[config.mk]
export PLATFORM = asap7
export DESIGN_NAME = sum_uart_tx
export DESIGN_NICKNAME = d
export VERILOG_FILES = /design/src/rtl/sum_uart_pkg.sv /design/src/rtl/uart_baud_cnt.sv /design/src/rtl/sum_uart_tx.sv
export SDC_FILE = /design/constraint.sdc
export NUM_CORES = 1
export LEC_CHECK = 0
export ABC_AREA = 1
export BUFFER_PORTS_ARGS = -buffer_cell BUFx2_ASAP7_75t_R
export CORE_MARGIN = 1.2
export CORE_UTILIZATION = 62
export CORNER = BC
export CTS_BUF_LIST = BUFx8_ASAP7_75t_R
export DETAILED_ROUTE_END_ITERATION = 10
export MAX_ROUTING_LAYER = M5
export PLACE_DENSITY = 0.84
export SYNTH_ARGS = -nofsm -noshare
export SYNTH_HDL_FRONTEND = slang
export SYNTH_SLANG_ARGS = --single-unit
[constraint.sdc]
# times in ps, capacitances in fF
create_clock -name clk -period 230 [get_ports clk]
set_input_delay 46 -clock clk [delete_from_list [all_inputs] [get_ports clk]]
set_output_delay 46 -clock clk [all_outputs]
set_load 0.5 [all_outputs]
[src/rtl/sum_uart_pkg.sv]
// Shared types and line levels for the sum-word UART transmitter.
// Optional parity build is selected with SUM_UART_TX_PARITY_EN.
package sum_uart_pkg;

  typedef enum logic [2:0] {
    IDLE   = 3'd0,
    START  = 3'd1,
    DATA   = 3'd2,
    PARITY = 3'd3,
    STOP   = 3'd4
  } uart_state_e;

  localparam logic UART_IDLE_LVL = 1'b1;
  localparam logic START_LVL     = 1'b0;
  localparam logic STOP_LVL      = 1'b1;

  function automatic logic even_parity(input logic [7:0] d);
    return ^d;
  endfunction

endpackage

[src/rtl/uart_baud_cnt.sv]
// Bit-period counter: 0..CLKS_PER_BIT-1 while enabled, tc on the last count, clr forces 0.
// Single-cycle tc, no backpressure.
module uart_baud_cnt #(
  parameter int CLKS_PER_BIT = 104
) (
  input  logic clk,
  input  logic rst_n,
  input  logic clr,
  input  logic en,
  output logic tc
);

  localparam int CW = $clog2(CLKS_PER_BIT);

  if (CLKS_PER_BIT < 2 || CLKS_PER_BIT > 65535) begin : g_bad_cpb
    $error("uart_baud_cnt: CLKS_PER_BIT must be in 2..65535");
  end

  logic [CW-1:0] cnt_q, cnt_d;

  assign tc = en && (cnt_q == CW'(CLKS_PER_BIT - 1));

  always_comb begin
    cnt_d = cnt_q;
    if (clr)     cnt_d = '0;
    else if (en) cnt_d = tc ? '0 : cnt_q + 1'b1;
  end

  always_ff @(posedge clk or negedge rst_n) begin
    if (!rst_n) cnt_q <= '0;
    else        cnt_q <= cnt_d;
  end

endmodule

[src/rtl/sum_uart_tx.sv]
// Serialises each accepted sum word as UART 8N1 (8E1 with SUM_UART_TX_PARITY_EN), LSB first.
// tx drops on the accept edge; in_ready is high only while IDLE and enabled.
module sum_uart_tx
  import sum_uart_pkg::*;
#(
  parameter int CLKS_PER_BIT = 104,
  parameter int DATA_W       = 8
) (
  input  logic              clk,
  input  logic              rst_n,
  input  logic              ena,
  input  logic [DATA_W-1:0] in_data,
  input  logic              in_valid,
  output logic              in_ready,
  output logic              tx,
  output logic              busy
);

  localparam int BW = (DATA_W > 1) ? $clog2(DATA_W) : 1;

  uart_state_e       state_q, state_d;
  logic              tx_q, tx_d;
  logic              busy_q, busy_d;
  logic [DATA_W-1:0] shift_q, shift_d;
  logic [BW-1:0]     bit_q, bit_d;
  logic              par_q, par_d;
  logic              bit_tc;

  // rst_n gating keeps in_ready low while reset is held even though state already reads IDLE
  assign in_ready = (state_q == IDLE) && ena && rst_n;
  assign tx       = tx_q;
  assign busy     = busy_q;

  uart_baud_cnt #(.CLKS_PER_BIT(CLKS_PER_BIT)) u_baud (
    .clk   (clk),
    .rst_n (rst_n),
    .clr   (state_q == IDLE),
    .en    (state_q != IDLE),
    .tc    (bit_tc)
  );

  always_comb begin
    state_d = state_q;
    tx_d    = tx_q;
    busy_d  = busy_q;
    shift_d = shift_q;
    bit_d   = bit_q;
    par_d   = par_q;
    case (state_q)
      IDLE: begin
        tx_d = UART_IDLE_LVL;
        if (in_valid && in_ready) begin
          state_d = START;
          tx_d    = START_LVL;
          busy_d  = 1'b1;
          shift_d = in_data;
          bit_d   = '0;
`ifdef SUM_UART_TX_PARITY_EN
          par_d   = even_parity(8'(in_data));
`endif
        end
      end
      START: if (bit_tc) begin
        state_d = DATA;
        tx_d    = shift_q[0];
      end
      DATA: if (bit_tc) begin
        if (bit_q == BW'(DATA_W - 1)) begin
`ifdef SUM_UART_TX_PARITY_EN
          state_d = PARITY;
          tx_d    = par_q;
`else
          state_d = STOP;
          tx_d    = STOP_LVL;
`endif
        end else begin
          bit_d   = bit_q + 1'b1;
          shift_d = shift_q >> 1;
          tx_d    = shift_q[1];
        end
      end
`ifdef SUM_UART_TX_PARITY_EN
      PARITY: if (bit_tc) begin
        state_d = STOP;
        tx_d    = STOP_LVL;
      end
`endif
      STOP: if (bit_tc) begin
        state_d = IDLE;
        tx_d    = UART_IDLE_LVL;
        busy_d  = 1'b0;
      end
      default: begin
        state_d = IDLE;
        tx_d    = UART_IDLE_LVL;
        busy_d  = 1'b0;
      end
    endcase
  end

  always_ff @(posedge clk or negedge rst_n) begin
    if (!rst_n) begin
      state_q <= IDLE;
      tx_q    <= UART_IDLE_LVL;
      busy_q  <= 1'b0;
      shift_q <= '0;
      bit_q   <= '0;
      par_q   <= 1'b0;
    end else begin
      state_q <= state_d;
      tx_q    <= tx_d;
      busy_q  <= busy_d;
      shift_q <= shift_d;
      bit_q   <= bit_d;
      par_q   <= par_d;
    end
  end

endmodule

**Yosys cells after proc, flatten, opt, wreduce, memory -nomap -nowiden**

Cells that the tools add are included.

- Word-level logic and storage cells: 59
- Output and inout port bits: 3
- Register bits: 23
- Bits of input ports: 12

- Equal/unequal tests: 11
- Reductions and logical operators: 13
- Bitwise gates (word level): 1
- Mux-type cells: 26
- $add $sub $neg: 2

Operator list:

| operator | number |
|---|---|
| $mux 3 | 8 |
| $mux 8 | 3 |
| $mux 7 | 3 |
| $pmux 8 s2 | 1 |
| $pmux 3 s4 | 1 |
| $add 7x1->7 const B | 1 |
| $eq 7x7->1 const B | 1 |
| $mux 1 | 7 |
| $eq 3x3->1 const B | 2 |
| $ne 2x1->1 const B | 3 |
| $ne 2x2->1 const B | 3 |
| $pmux 3 s2 | 1 |
| $reduce_and 3->1 | 2 |
| $reduce_and 5->1 | 1 |
| $logic_and 1x1->1 | 4 |
| $pmux 1 s4 | 1 |
| $reduce_and 4->1 | 1 |
| $reduce_bool 2->1 | 2 |
| $add 3x1->3 const B | 1 |
| $eq 3x1->1 const B | 1 |
| $eq 3x2->1 const B | 1 |
| $logic_not 3->1 | 1 |
| $pmux 1 s3 | 1 |
| $reduce_bool 3->1 | 1 |
| other kinds (2) | 2 |

**Longest topological paths before layout**

Gate-level depths: netlist of the first run.

- Depth after elaboration: 6
- Mapped depth: 9
- Depth with buffers taken out: 8

**By module**

A second synthesis of the first run with hierarchy kept.

- Cells, all modules: 206
- Area, all modules: 27.848 um2

By module, submodules not included:

| module | sequential area each (um2) | cells each | times used | area an instance (um2) |
|---|---|---|---|---|
| sum_uart_tx | 6.065 | 151 | 1 | 20.441 |
| uart_baud_cnt | 2.654 | 55 | 1 | 7.407 |

**Worst setup path after synthesis of the first run**

No wires, ideal clock.

- Path kind: reg-to-reg
- Start: register state_q[1]
- End: register bit_q[2]
- Data arrival time: 165.2 ps
- Setup slack: 49.7 ps
- Setup time: 15.0 ps
- Buffers on the path: 2
- Clock period less this slack: 180.3 ps
- Required time: 215.0 ps
- Cell stages (with the launch flop): 10
- Cells stage by stage: DFFASRHQNx1 > BUFx6f > NAND2x2 > NOR2x2 > NOR2x2 > NAND2x2 > OAI21x1 > BUFx12f > NAND2x2 > NAND2x2

- Cells in the longest elaborated chain, start to end: 6
- Elaborated cells on any way between the ends: 13
- Those cells by class: eq/ne: 4; mux: 1; reduce/logical: 8

RTL lines:

| element | line | text |
|---|---|---|
| start: declaration | sum_uart_tx.sv:21 | `uart_state_e state_q, state_d;` |
| start signal: assignment | sum_uart_tx.sv:110 | `state_q <= state_d;` |
| $logic_not 3->1 | sum_uart_tx.sv:30, sum_uart_tx.sv:49 |  |
| $logic_and 1x1->1 (2 in a row) | sum_uart_tx.sv:30 | `assign in_ready = (state_q == IDLE) && ena && rst_n;` |
| $logic_and 1x1->1 | sum_uart_tx.sv:52 | `if (in_valid && in_ready) begin` |
| $ne 2x2->1 (no line) | n/a |  |
| $reduce_and 4->1 (no line) | n/a |  |
| end signal: assignment | sum_uart_tx.sv:114 | `bit_q <= bit_d;` |
| end: declaration | sum_uart_tx.sv:25 | `logic [BW-1:0] bit_q, bit_d;` |

Parallel ways exist; a longest one is shown, timed or not.
A chain may end at the register's enable or synchronous reset.

**Worst setup path in the final report of the first run**

- Start: register state_q[0]
- End: output port in_ready

- Cells in the longest elaborated chain, start to end: 3

RTL lines:

| element | line | text |
|---|---|---|
| $logic_not 3->1 | sum_uart_tx.sv:30 |  |
| $logic_and 1x1->1 (2 in a row) | sum_uart_tx.sv:30 |  |
| end: declaration | sum_uart_tx.sv:14 | `output logic in_ready,` |

Every way passes these cells.

==> results.json, run 1 <==
{
  "dp.final_hpwl_um": 326,
  "area_growth_pct": 14.3,
  "nets": 242,
  "place.port_buffers": 14,
  "rr_worst_depth": 8,
  "via_per_inst": 5.75,
  "gp_congestion": 0.521,
  "finalMaxSlewViolations": 0,
  "path_max_fanout": 8,
  "status": "complete, no violations",
  "grt-ovfl-total": 0,
  "cts_hold_buf": 0,
  "wirelength_um": 391,
  "r2r-start": "state_q[2]",
  "die_w_um": 8.80,
  "fp-row-count": 23,
  "first_pass_iters": 2,
  "r2r_end": "shift_q[3]",
  "wire_per_inst_um": 1.42,
  "min_path_type": "in -> async",
  "clock_path_buffers": 2,
  "setup-tns-final_ps": 0,
  "die-area_um2": 77.5,
  "path_class": "reg -> out",
  "start_kind": "flop",
  "fmax_mhz": 4470,
  "clk_pin_slew_ps": 13,
  "power_switching_mw": 0.390,
  "netlist_instances": 190,
  "path_cells": "NAND3x2, NOR2x1, BUFx2",
  "max_stage_delay_ps": 75,
  "drcViolationCount": 0,
  "ioPinCount": 15,
  "grt_max_degree": 15,
  "synth_cell_type_count": 24,
  "cellLeakagePower_nw": 14.5,
  "multiInputGateArea_um2": 14.6,
  "h-tree-depth": 1,
  "synth-seq-cells": 23,
  "yosysSeqAreaShare_pct": 34.3,
  "clk_latency_ps": 35,
  "postCtsSetupBuffers": 0,
  "finClkSkew_ps": 1.87,
  "period_share_pct": 97.3,
  "crit_slowest_cell": "DFFASRHQNx1",
  "timing.final.setup_violations": 0,
  "drv_cap": 0,
  "clock_sinks": 23,
  "cts_buffers": 3,
  "p_comb_share_pct": 56.2,
  "p_sw_share_pct": 50.1,
  "start_util_pct": 64.8,
  "clkPwrFrac_pct": 14.1,
  "fp.dieH_um": 8.80,
  "place_area_um2": 28.4,
  "grt_usage_pct": 8.95,
  "stdcell_area_um2": 29.1,
  "fin_util_pct": 74.1,
  "cts-root-buf": "BUFx8",
  "drtAntennaViolNets": 0,
  "period_needed_ps": 224,
  "peakVddDrop_uv": 7570,
  "intPower_mw": 0.388,
  "vias": 1581,
  "synthTopCellsByArea": "DFFASRHQNx1 (34%), NAND2x2 (12%), NOR2x1 (10%), NAND2x1 (9.6%), OAI21x1 (9.2%)",
  "synth_area_leader_cell": "DFFASRHQNx1",
  "fill_cells": 201,
  "cts_tree": "done",
  "ctsResizeCount": 1,
  "required_ps": 184,
  "syn_avg_cell_area_um2": 0.134,
  "cp-end-kind": "output pin",
  "diodes": 0,
  "grt_pass1_vias": 1584,
  "drive_gt1_share_pct": 24.5,
  "yosys_warnings": 1,
  "layout.area.seq_um2": 8.72,
  "synth_area_um2": 25.4,
  "core-area_um2": 39.2,
  "p_per_area_nw_per_um2": 26800,
  "tightest_slew_ps": 82.7,
  "grt_pass1_wl_um": 697,
  "synth.top_cell.area_share_pct": 34.3,
  "drt_iter0_drc": 24,
  "max_slew_margin_pct": 74.2,
  "rsz0062_at_grt": "false",
  "r2r_slack_ps": 12,
  "hold_viol_final": 0,
  "seqPwrFrac_pct": 29.6,
  "arrival_ps": 178,
  "total_power_mw": 0.778,
  "hold_ws_ps": 13.7
}
worst max-delay path, delay by kind of cell, from the launching register on:
| family | cells | cell delay, ps |
|---|---|---|
| AND/OR/NAND/NOR | 2 | 52 |
| buffers and inverters | 1 | 15 |
| flip-flops | 1 | 75 |
how the worst max path moves through the flow:
stage	startpoint	to	cells past startpoint	slack [ps]
floorplan	state_q[1]	bit_q[2]	9	50
global placement	state_q[2]	shift_q[4]	8	26
detailed placement	state_q[2]	shift_q[2]	8	22
CTS	state_q[0]	in_ready	3	6
global route	state_q[0]	in_ready	3	0.3
finish	state_q[0]	in_ready	3	6
through the flow:
stage / worst slack, ps / std cells
after floorplan: 49.7 / 212
after global placement: 25.7 / 271
after detailed placement: 21.9 / 271
after CTS: 6.37 / 275
after global routing: 0.261 / 275
final: 6.32 / 275
flip-flops by register name, summed over array words and instances, names as in the netlist:
| signal | flops |
|---|---|
| bit_q | 3 |
| busy | 1 |
| shift_q | 8 |
| state_q | 3 |
| tx | 1 |
| u_baud.cnt_q | 7 |
cell families after synthesis:
logic type | count (synthesis) | synth area share (%)
and+or+nand+nor | 93 | 39.9
buffers and inverters | 33 | 8.54
xor gates and xnor gates | 1 | 0.631
AOI/OAI and AO/OA | 39 | 16.5
DFF | 23 | 34.3
other | 1 | 0.172
Yosys cell counts:
cell type and instances:
DFFASRHQNx1 23, NAND3x1 4, TIEHIx1 1, AND2x2 2, XOR2x2 1, INVx3 2
NOR2x2 2, BUFx12f 1, OAI21x1 20, BUFx4f 1, NAND2x2 21, BUFx6f 3
BUFx2 1, AO21x1 11, NAND2x1 28, INVx1 24, OA21x2 2, AND3x1 3
AND4x1 1, AOI21x1 6, NAND3x2 1, NOR2x1 29, BUFx3 1, NOR3x1 2
layer usage:
metal | GRT usage (%) | wire [um] | up-vias
M6 | - | 0 | 0
M2 | 15.5 | 150 | 876
M4 | 1.28 | 25 | 9
M5 | 1.50 | 6 | 0
M1 | - | - | 639
M7 | - | 0 | -
M3 | 14.7 | 209 | 57
cell type report:
| class | count | share of cell area (%) |
|---|---|---|
| clock inverter | 1 | 0.201 |
| tie | 23 | 3.46 |
| inverter | 26 | 4.11 |
| timing repair buffer | 20 | 5.52 |
| sequential | 23 | 30.0 |
| clock buffer | 3 | 1.81 |
| multi-input combinational | 133 | 50.3 |
| tap | 46 | 4.61 |
power groups by stage:
stage                     logic [mW]  clock network (mW)  registers, mW
after floorplan                0.429                   0          0.202
after global placement         0.428                   0          0.228
after detailed placement       0.435                   0          0.229
after CTS                      0.440               0.112          0.231
after global routing           0.462               0.115          0.234
final                          0.437               0.110          0.231
placed cells by master, fill, tap and decap left out:
master,synthesis,final
NOR2x1,29,29
NAND2x1,28,28
OAI21x1,20,20
NAND3x1,4,3
TIEHIx1,1,23
BUFx3,1,5
BUFx2,1,14
AOI21x1,6,6
AND2x2,2,2
OA21x2,2,2
NAND3x2,1,2
NOR3x1,2,2
AND4x1,1,1
AND3x1,3,3
INVx3,2,2
INVx1,24,24
NAND2x2,21,21
INVx2,0,1
DFFASRHQNx1,23,23
XOR2x2,1,1
BUFx8,0,3
NOR2x2,2,2
BUFx6f,3,1
AO21x1,11,11
Power figures use the tool's default switching activity.
==> run 2: changes to the inputs <==
Settings changed: CORE_UTILIZATION 62 to 30, MAX_ROUTING_LAYER M5 to unset, PLACE_DENSITY 0.84 to unset.
Clock period 230 ps to 241 ps, I/O delays scaled along.
==> results.json, run 2 (same netlist as run 1, synthesis figures left out) <==
{
  "critPathLaunch": "state_q[2]",
  "wire_per_inst_um": 1.37,
  "finalMaxSlewViolations": 0,
  "required_ps": 193,
  "path_cells": "NAND3x1, NOR2x1, BUFx2",
  "via_per_inst": 5.22,
  "r2r-start": "state_q[2]",
  "first_pass_iters": 3,
  "drive_gt1_share_pct": 24.0,
  "area_growth_pct": 16.5,
  "grt-ovfl-total": 0,
  "cts_tree": "done",
  "die-area_um2": 135,
  "m2Wirelength_um": 190,
  "wl_m4_um": 25,
  "finClkSkew_ps": 1.58,
  "period_needed_ps": 230,
  "crit_slowest_cell": "DFFASRHQNx1",
  "clk_pin_slew_ps": 14,
  "diodes": 0,
  "fmax_mhz": 4340,
  "path_max_fanout": 8,
  "max_slew_margin_pct": 75.3,
  "clock_path_buffers": 2,
  "timing.final.setup_violations": 0,
  "die_w_um": 11.6,
  "cp_num_buf_inv": 1,
  "nets": 242,
  "cellLeakagePower_nw": 14.5,
  "cts_hold_buf": 0,
  "period_share_pct": 95.5,
  "vias": 1539,
  "drcViolationCount": 0,
  "cts_buffers": 3,
  "arrival_ps": 182,
  "drtAntennaViolNets": 0,
  "final_cell_mix": "NOR2x1 (29), NAND2x1 (28), INVx1 (24), DFFASRHQNx1 (23), TIEHIx1 (23)",
  "start_kind": "flop",
  "h-tree-depth": 1,
  "grt_usage_pct": 3.94,
  "tightest_slew_ps": 79.0,
  "layout_commonest_cell": "NOR2x1",
  "path_delay_family": "flip-flops",
  "fp.dieH_um": 11.6,
  "peakVddDrop_uv": 5100,
  "cts-root-buf": "BUFx8",
  "grt_pass1_vias": 1528,
  "clk_latency_ps": 35,
  "ctsResizeCount": 0,
  "rsz0062_at_grt": "false",
  "max_stage_delay_ps": 70,
  "hold_ws_ps": 37.0,
  "largest_register_ffs": 8,
  "fin_util_pct": 36.4,
  "grt_max_degree": 24,
  "reg_top3": "shift_q x8, u_baud.cnt_q x7",
  "cp-end-kind": "output pin",
  "dp.final_hpwl_um": 320,
  "core-area_um2": 81.3,
  "drv_cap": 0,
  "gp_congestion": 0.558,
  "ioPinCount": 15,
  "min_path_type": "in -> async",
  "status": "complete, no violations",
  "drt_iter0_drc": 25,
  "regMostFlops": "shift_q",
  "clock_sinks": 23,
  "setup-tns-final_ps": 0,
  "p_per_area_nw_per_um2": 25100,
  "fp-row-count": 33,
  "hold_viol_final": 0,
  "path_class": "reg -> out",
  "start_util_pct": 31.3,
  "grt_pass1_wl_um": 703,
  "postCtsSetupBuffers": 0,
  "wl_m3_um": 184,
  "place.port_buffers": 14,
  "wirelength_um": 403,
  "total_power_mw": 0.743
}
run 2: cell count changes in the layout (fill, tap and decap cells not counted):
cell,previous run,this run
INVx2,1,0
INVx4,0,1
NAND3x1,3,4
BUFx3,5,4
BUFx6f,1,2
NAND3x2,2,1
run 2: through the flow:
step / setup slack (ps) / area, um2 / std cells
finish: 10.8 / 29.6 / 295
global route: 2.88 / 29.6 / 295
CTS: 9.44 / 29.6 / 295
detailed placement: 34.0 / 29.0 / 291
global placement: 35.6 / 29.0 / 291
floorplan: 60.7 / 26.4 / 212
run 2: worst paths after layout:
path                              end  slack [ps]  depth (start not counted)
setup / recovery             in_ready          11                          3
min in group clk           shift_q[7]          38                          4
hold reg to reg                    tx          39                          1
setup reg to reg           shift_q[4]          30                          8
hold / removal             shift_q[4]          37                          2
max in group asynchronous          tx         176                          2
run 2: power breakdown:
group          internal (mW)  switching, mW  total [mW]
logic                  0.147          0.278       0.425
registers              0.163         0.0442       0.207
clock network         0.0593         0.0513       0.111
total                  0.370          0.373       0.743
run 2: cell type report:
| type | instances | area, um2 |
|---|---|---|
| fillers | 426 | 51.7 |
| multi-input cells | 133 | 14.5 |
| flip-flops and latches | 23 | 8.72 |
| well taps | 66 | 1.92 |
| repair buffers | 20 | 1.66 |
| inverters | 26 | 1.20 |
| tie cells | 23 | 1.01 |
| clock buffers | 3 | 0.525 |
| clock inverters | 1 | 0.0875 |
run 2: layer usage:
layer / part of all wire, % / up-vias / GRT usage [%]
M2: 47 / 855 / 10.1
M6: 0 / 0 / 0
M3: 46 / 40 / 7.22
M5: 0.50 / 0 / 0.273
M7: 0 / - / 0
M1: - / 640 / -
M4: 6.2 / 4 / 1.62
==> run 3: changes to the inputs <==
==> constraint.sdc (replaced) <==
# times in ps, capacitances in fF
create_clock -name clk -period 241 [get_ports clk]
set_input_delay 36.15 -clock clk [delete_from_list [all_inputs] [get_ports clk]]
set_output_delay 36.15 -clock clk [all_outputs]
set_load 0.5 [all_outputs]
==> results.json, run 3 (same netlist as run 1, synthesis figures left out) <==
{
  "rr_worst_depth": 8,
  "first_pass_iters": 3,
  "dp.final_hpwl_um": 323,
  "timing.final.setup_violations": 0,
  "rsz0062_at_grt": "false",
  "clk_pin_slew_ps": 13,
  "finalMaxSlewViolations": 0,
  "drive_gt1_share_pct": 23.9,
  "fin_util_pct": 36.5,
  "max_slew_margin_pct": 74.6,
  "arrival_ps": 235,
  "area_growth_pct": 16.6,
  "drtAntennaViolNets": 0,
  "fp-row-count": 33,
  "gp_congestion": 0.565,
  "drt_iter0_drc": 36,
  "wirelength_um": 418,
  "cts-root-buf": "BUFx8",
  "ioPinCount": 15,
  "required_ps": 263,
  "peakVddDrop_uv": 4190,
  "die-area_um2": 135,
  "drv_cap": 0,
  "place.port_buffers": 14,
  "grt_pass1_wl_um": 694,
  "setup-tns-final_ps": 0,
  "regMostFlops": "shift_q",
  "period_share_pct": 88.7,
  "r2r_slack_ps": 27,
  "r2r_end": "shift_q[7]",
  "postCtsSetupBuffers": 0,
  "place_area_um2": 29.1,
  "grt_max_degree": 24,
  "die_w_um": 11.6,
  "cts_buffers": 3,
  "cts_hold_buf": 0,
  "hold_viol_final": 0,
  "layout_commonest_cell": "NOR2x1",
  "critPathLaunch": "state_q[1]",
  "fmax_mhz": 4680,
  "period_needed_ps": 214,
  "largest_register_ffs": 8,
  "wire_per_inst_um": 1.41,
  "vias": 1573,
  "p_per_area_nw_per_um2": 25300,
  "setup_ws_ps": 27.2,
  "start_kind": "flop",
  "fp.dieH_um": 11.6,
  "start_util_pct": 31.3,
  "ctsResizeCount": 0,
  "drcViolationCount": 0,
  "r2r-start": "state_q[1]",
  "worstSetupEndpoint": "shift_q[7]",
  "core-area_um2": 81.3,
  "cp-end-kind": "flop",
  "grt-ovfl-total": 0,
  "final_cell_mix": "NOR2x1 (29), NAND2x1 (28), INVx1 (25), DFFASRHQNx1 (23), TIEHIx1 (23)",
  "placed_cells": 292,
  "grt_pass1_vias": 1487,
  "reg_top3": "shift_q x8, u_baud.cnt_q x7",
  "cellLeakagePower_nw": 14.6,
  "diodes": 0,
  "stdcell_area_um2": 29.7,
  "finalNonFillerCells": 296,
  "tightest_slew_ps": 81.4,
  "min_path_type": "in -> async",
  "grt_usage_pct": 3.93,
  "path_class": "reg -> reg",
  "path_max_fanout": 11,
  "status": "complete, no violations",
  "clk_latency_ps": 35,
  "nets": 243,
  "via_per_inst": 5.31,
  "h-tree-depth": 1,
  "finClkSkew_ps": 1.80,
  "dp_slack_ps": 30.9,
  "cts_tree": "done",
  "clock_sinks": 23,
  "clock_path_buffers": 2
}
## run 3: cell type report
| class | instances | area (um2) |
|---|---|---|
| fill | 439 | 51.7 |
| inverter | 26 | 1.20 |
| tap | 66 | 1.92 |
| timing repair buffer | 21 | 1.75 |
| sequential | 23 | 8.72 |
| multi-input combinational | 133 | 14.5 |
| clock inverter | 1 | 0.0437 |
| clock buffer | 3 | 0.525 |
| tie | 23 | 1.01 |
## run 3: per-layer routing
layer	share of wire (%)	vias to the layer above	track usage, %	routed length, um
M5	0.48	0	0.455	2
M1	-	642	-	-
M2	43	874	9.15	180
M3	48	53	7.86	201
M7	0	-	0	0
M4	7.9	4	1.65	33
M6	0	0	0	0
## run 3: worst min path at each step
stage	end	startpoint
2_1_floorplan	tx	rst_n
5_1_grt	shift_q[7]	in_data[7]
3_3_place_gp	tx	tx
4_1_cts	shift_q[7]	in_data[7]
3_5_place_dp	tx	tx
6_report	u_baud.cnt_q[5]	rst_n
## run 3: worst max-delay path, stage by stage, from the launching register on
cell,delay (ps)
DFFASRHQNx1,70
NAND2x2,27
NOR2x2,21
NOR2x2,12
NAND2x2,11
OAI21x1,12
BUFx6f,23
NAND2x2,10
NAND2x2,8
## run 3: through the flow
| step | total power [mW] | hold slack [ps] |
|---|---|---|
| 2_1_floorplan | 0.603 | 10.4 |
| 3_3_place_gp | 0.646 | 37.9 |
| 3_5_place_dp | 0.649 | 38.7 |
| 4_1_cts | 0.756 | 25.9 |
| 5_1_grt | 0.780 | 26.2 |
| 6_report | 0.750 | 25.1 |
## run 3: report_power, final
part	switching, mW	internal, mW
Sequential	0.0443	0.163
Combinational	0.282	0.155
Clock	0.0482	0.0577
Total	0.374	0.376
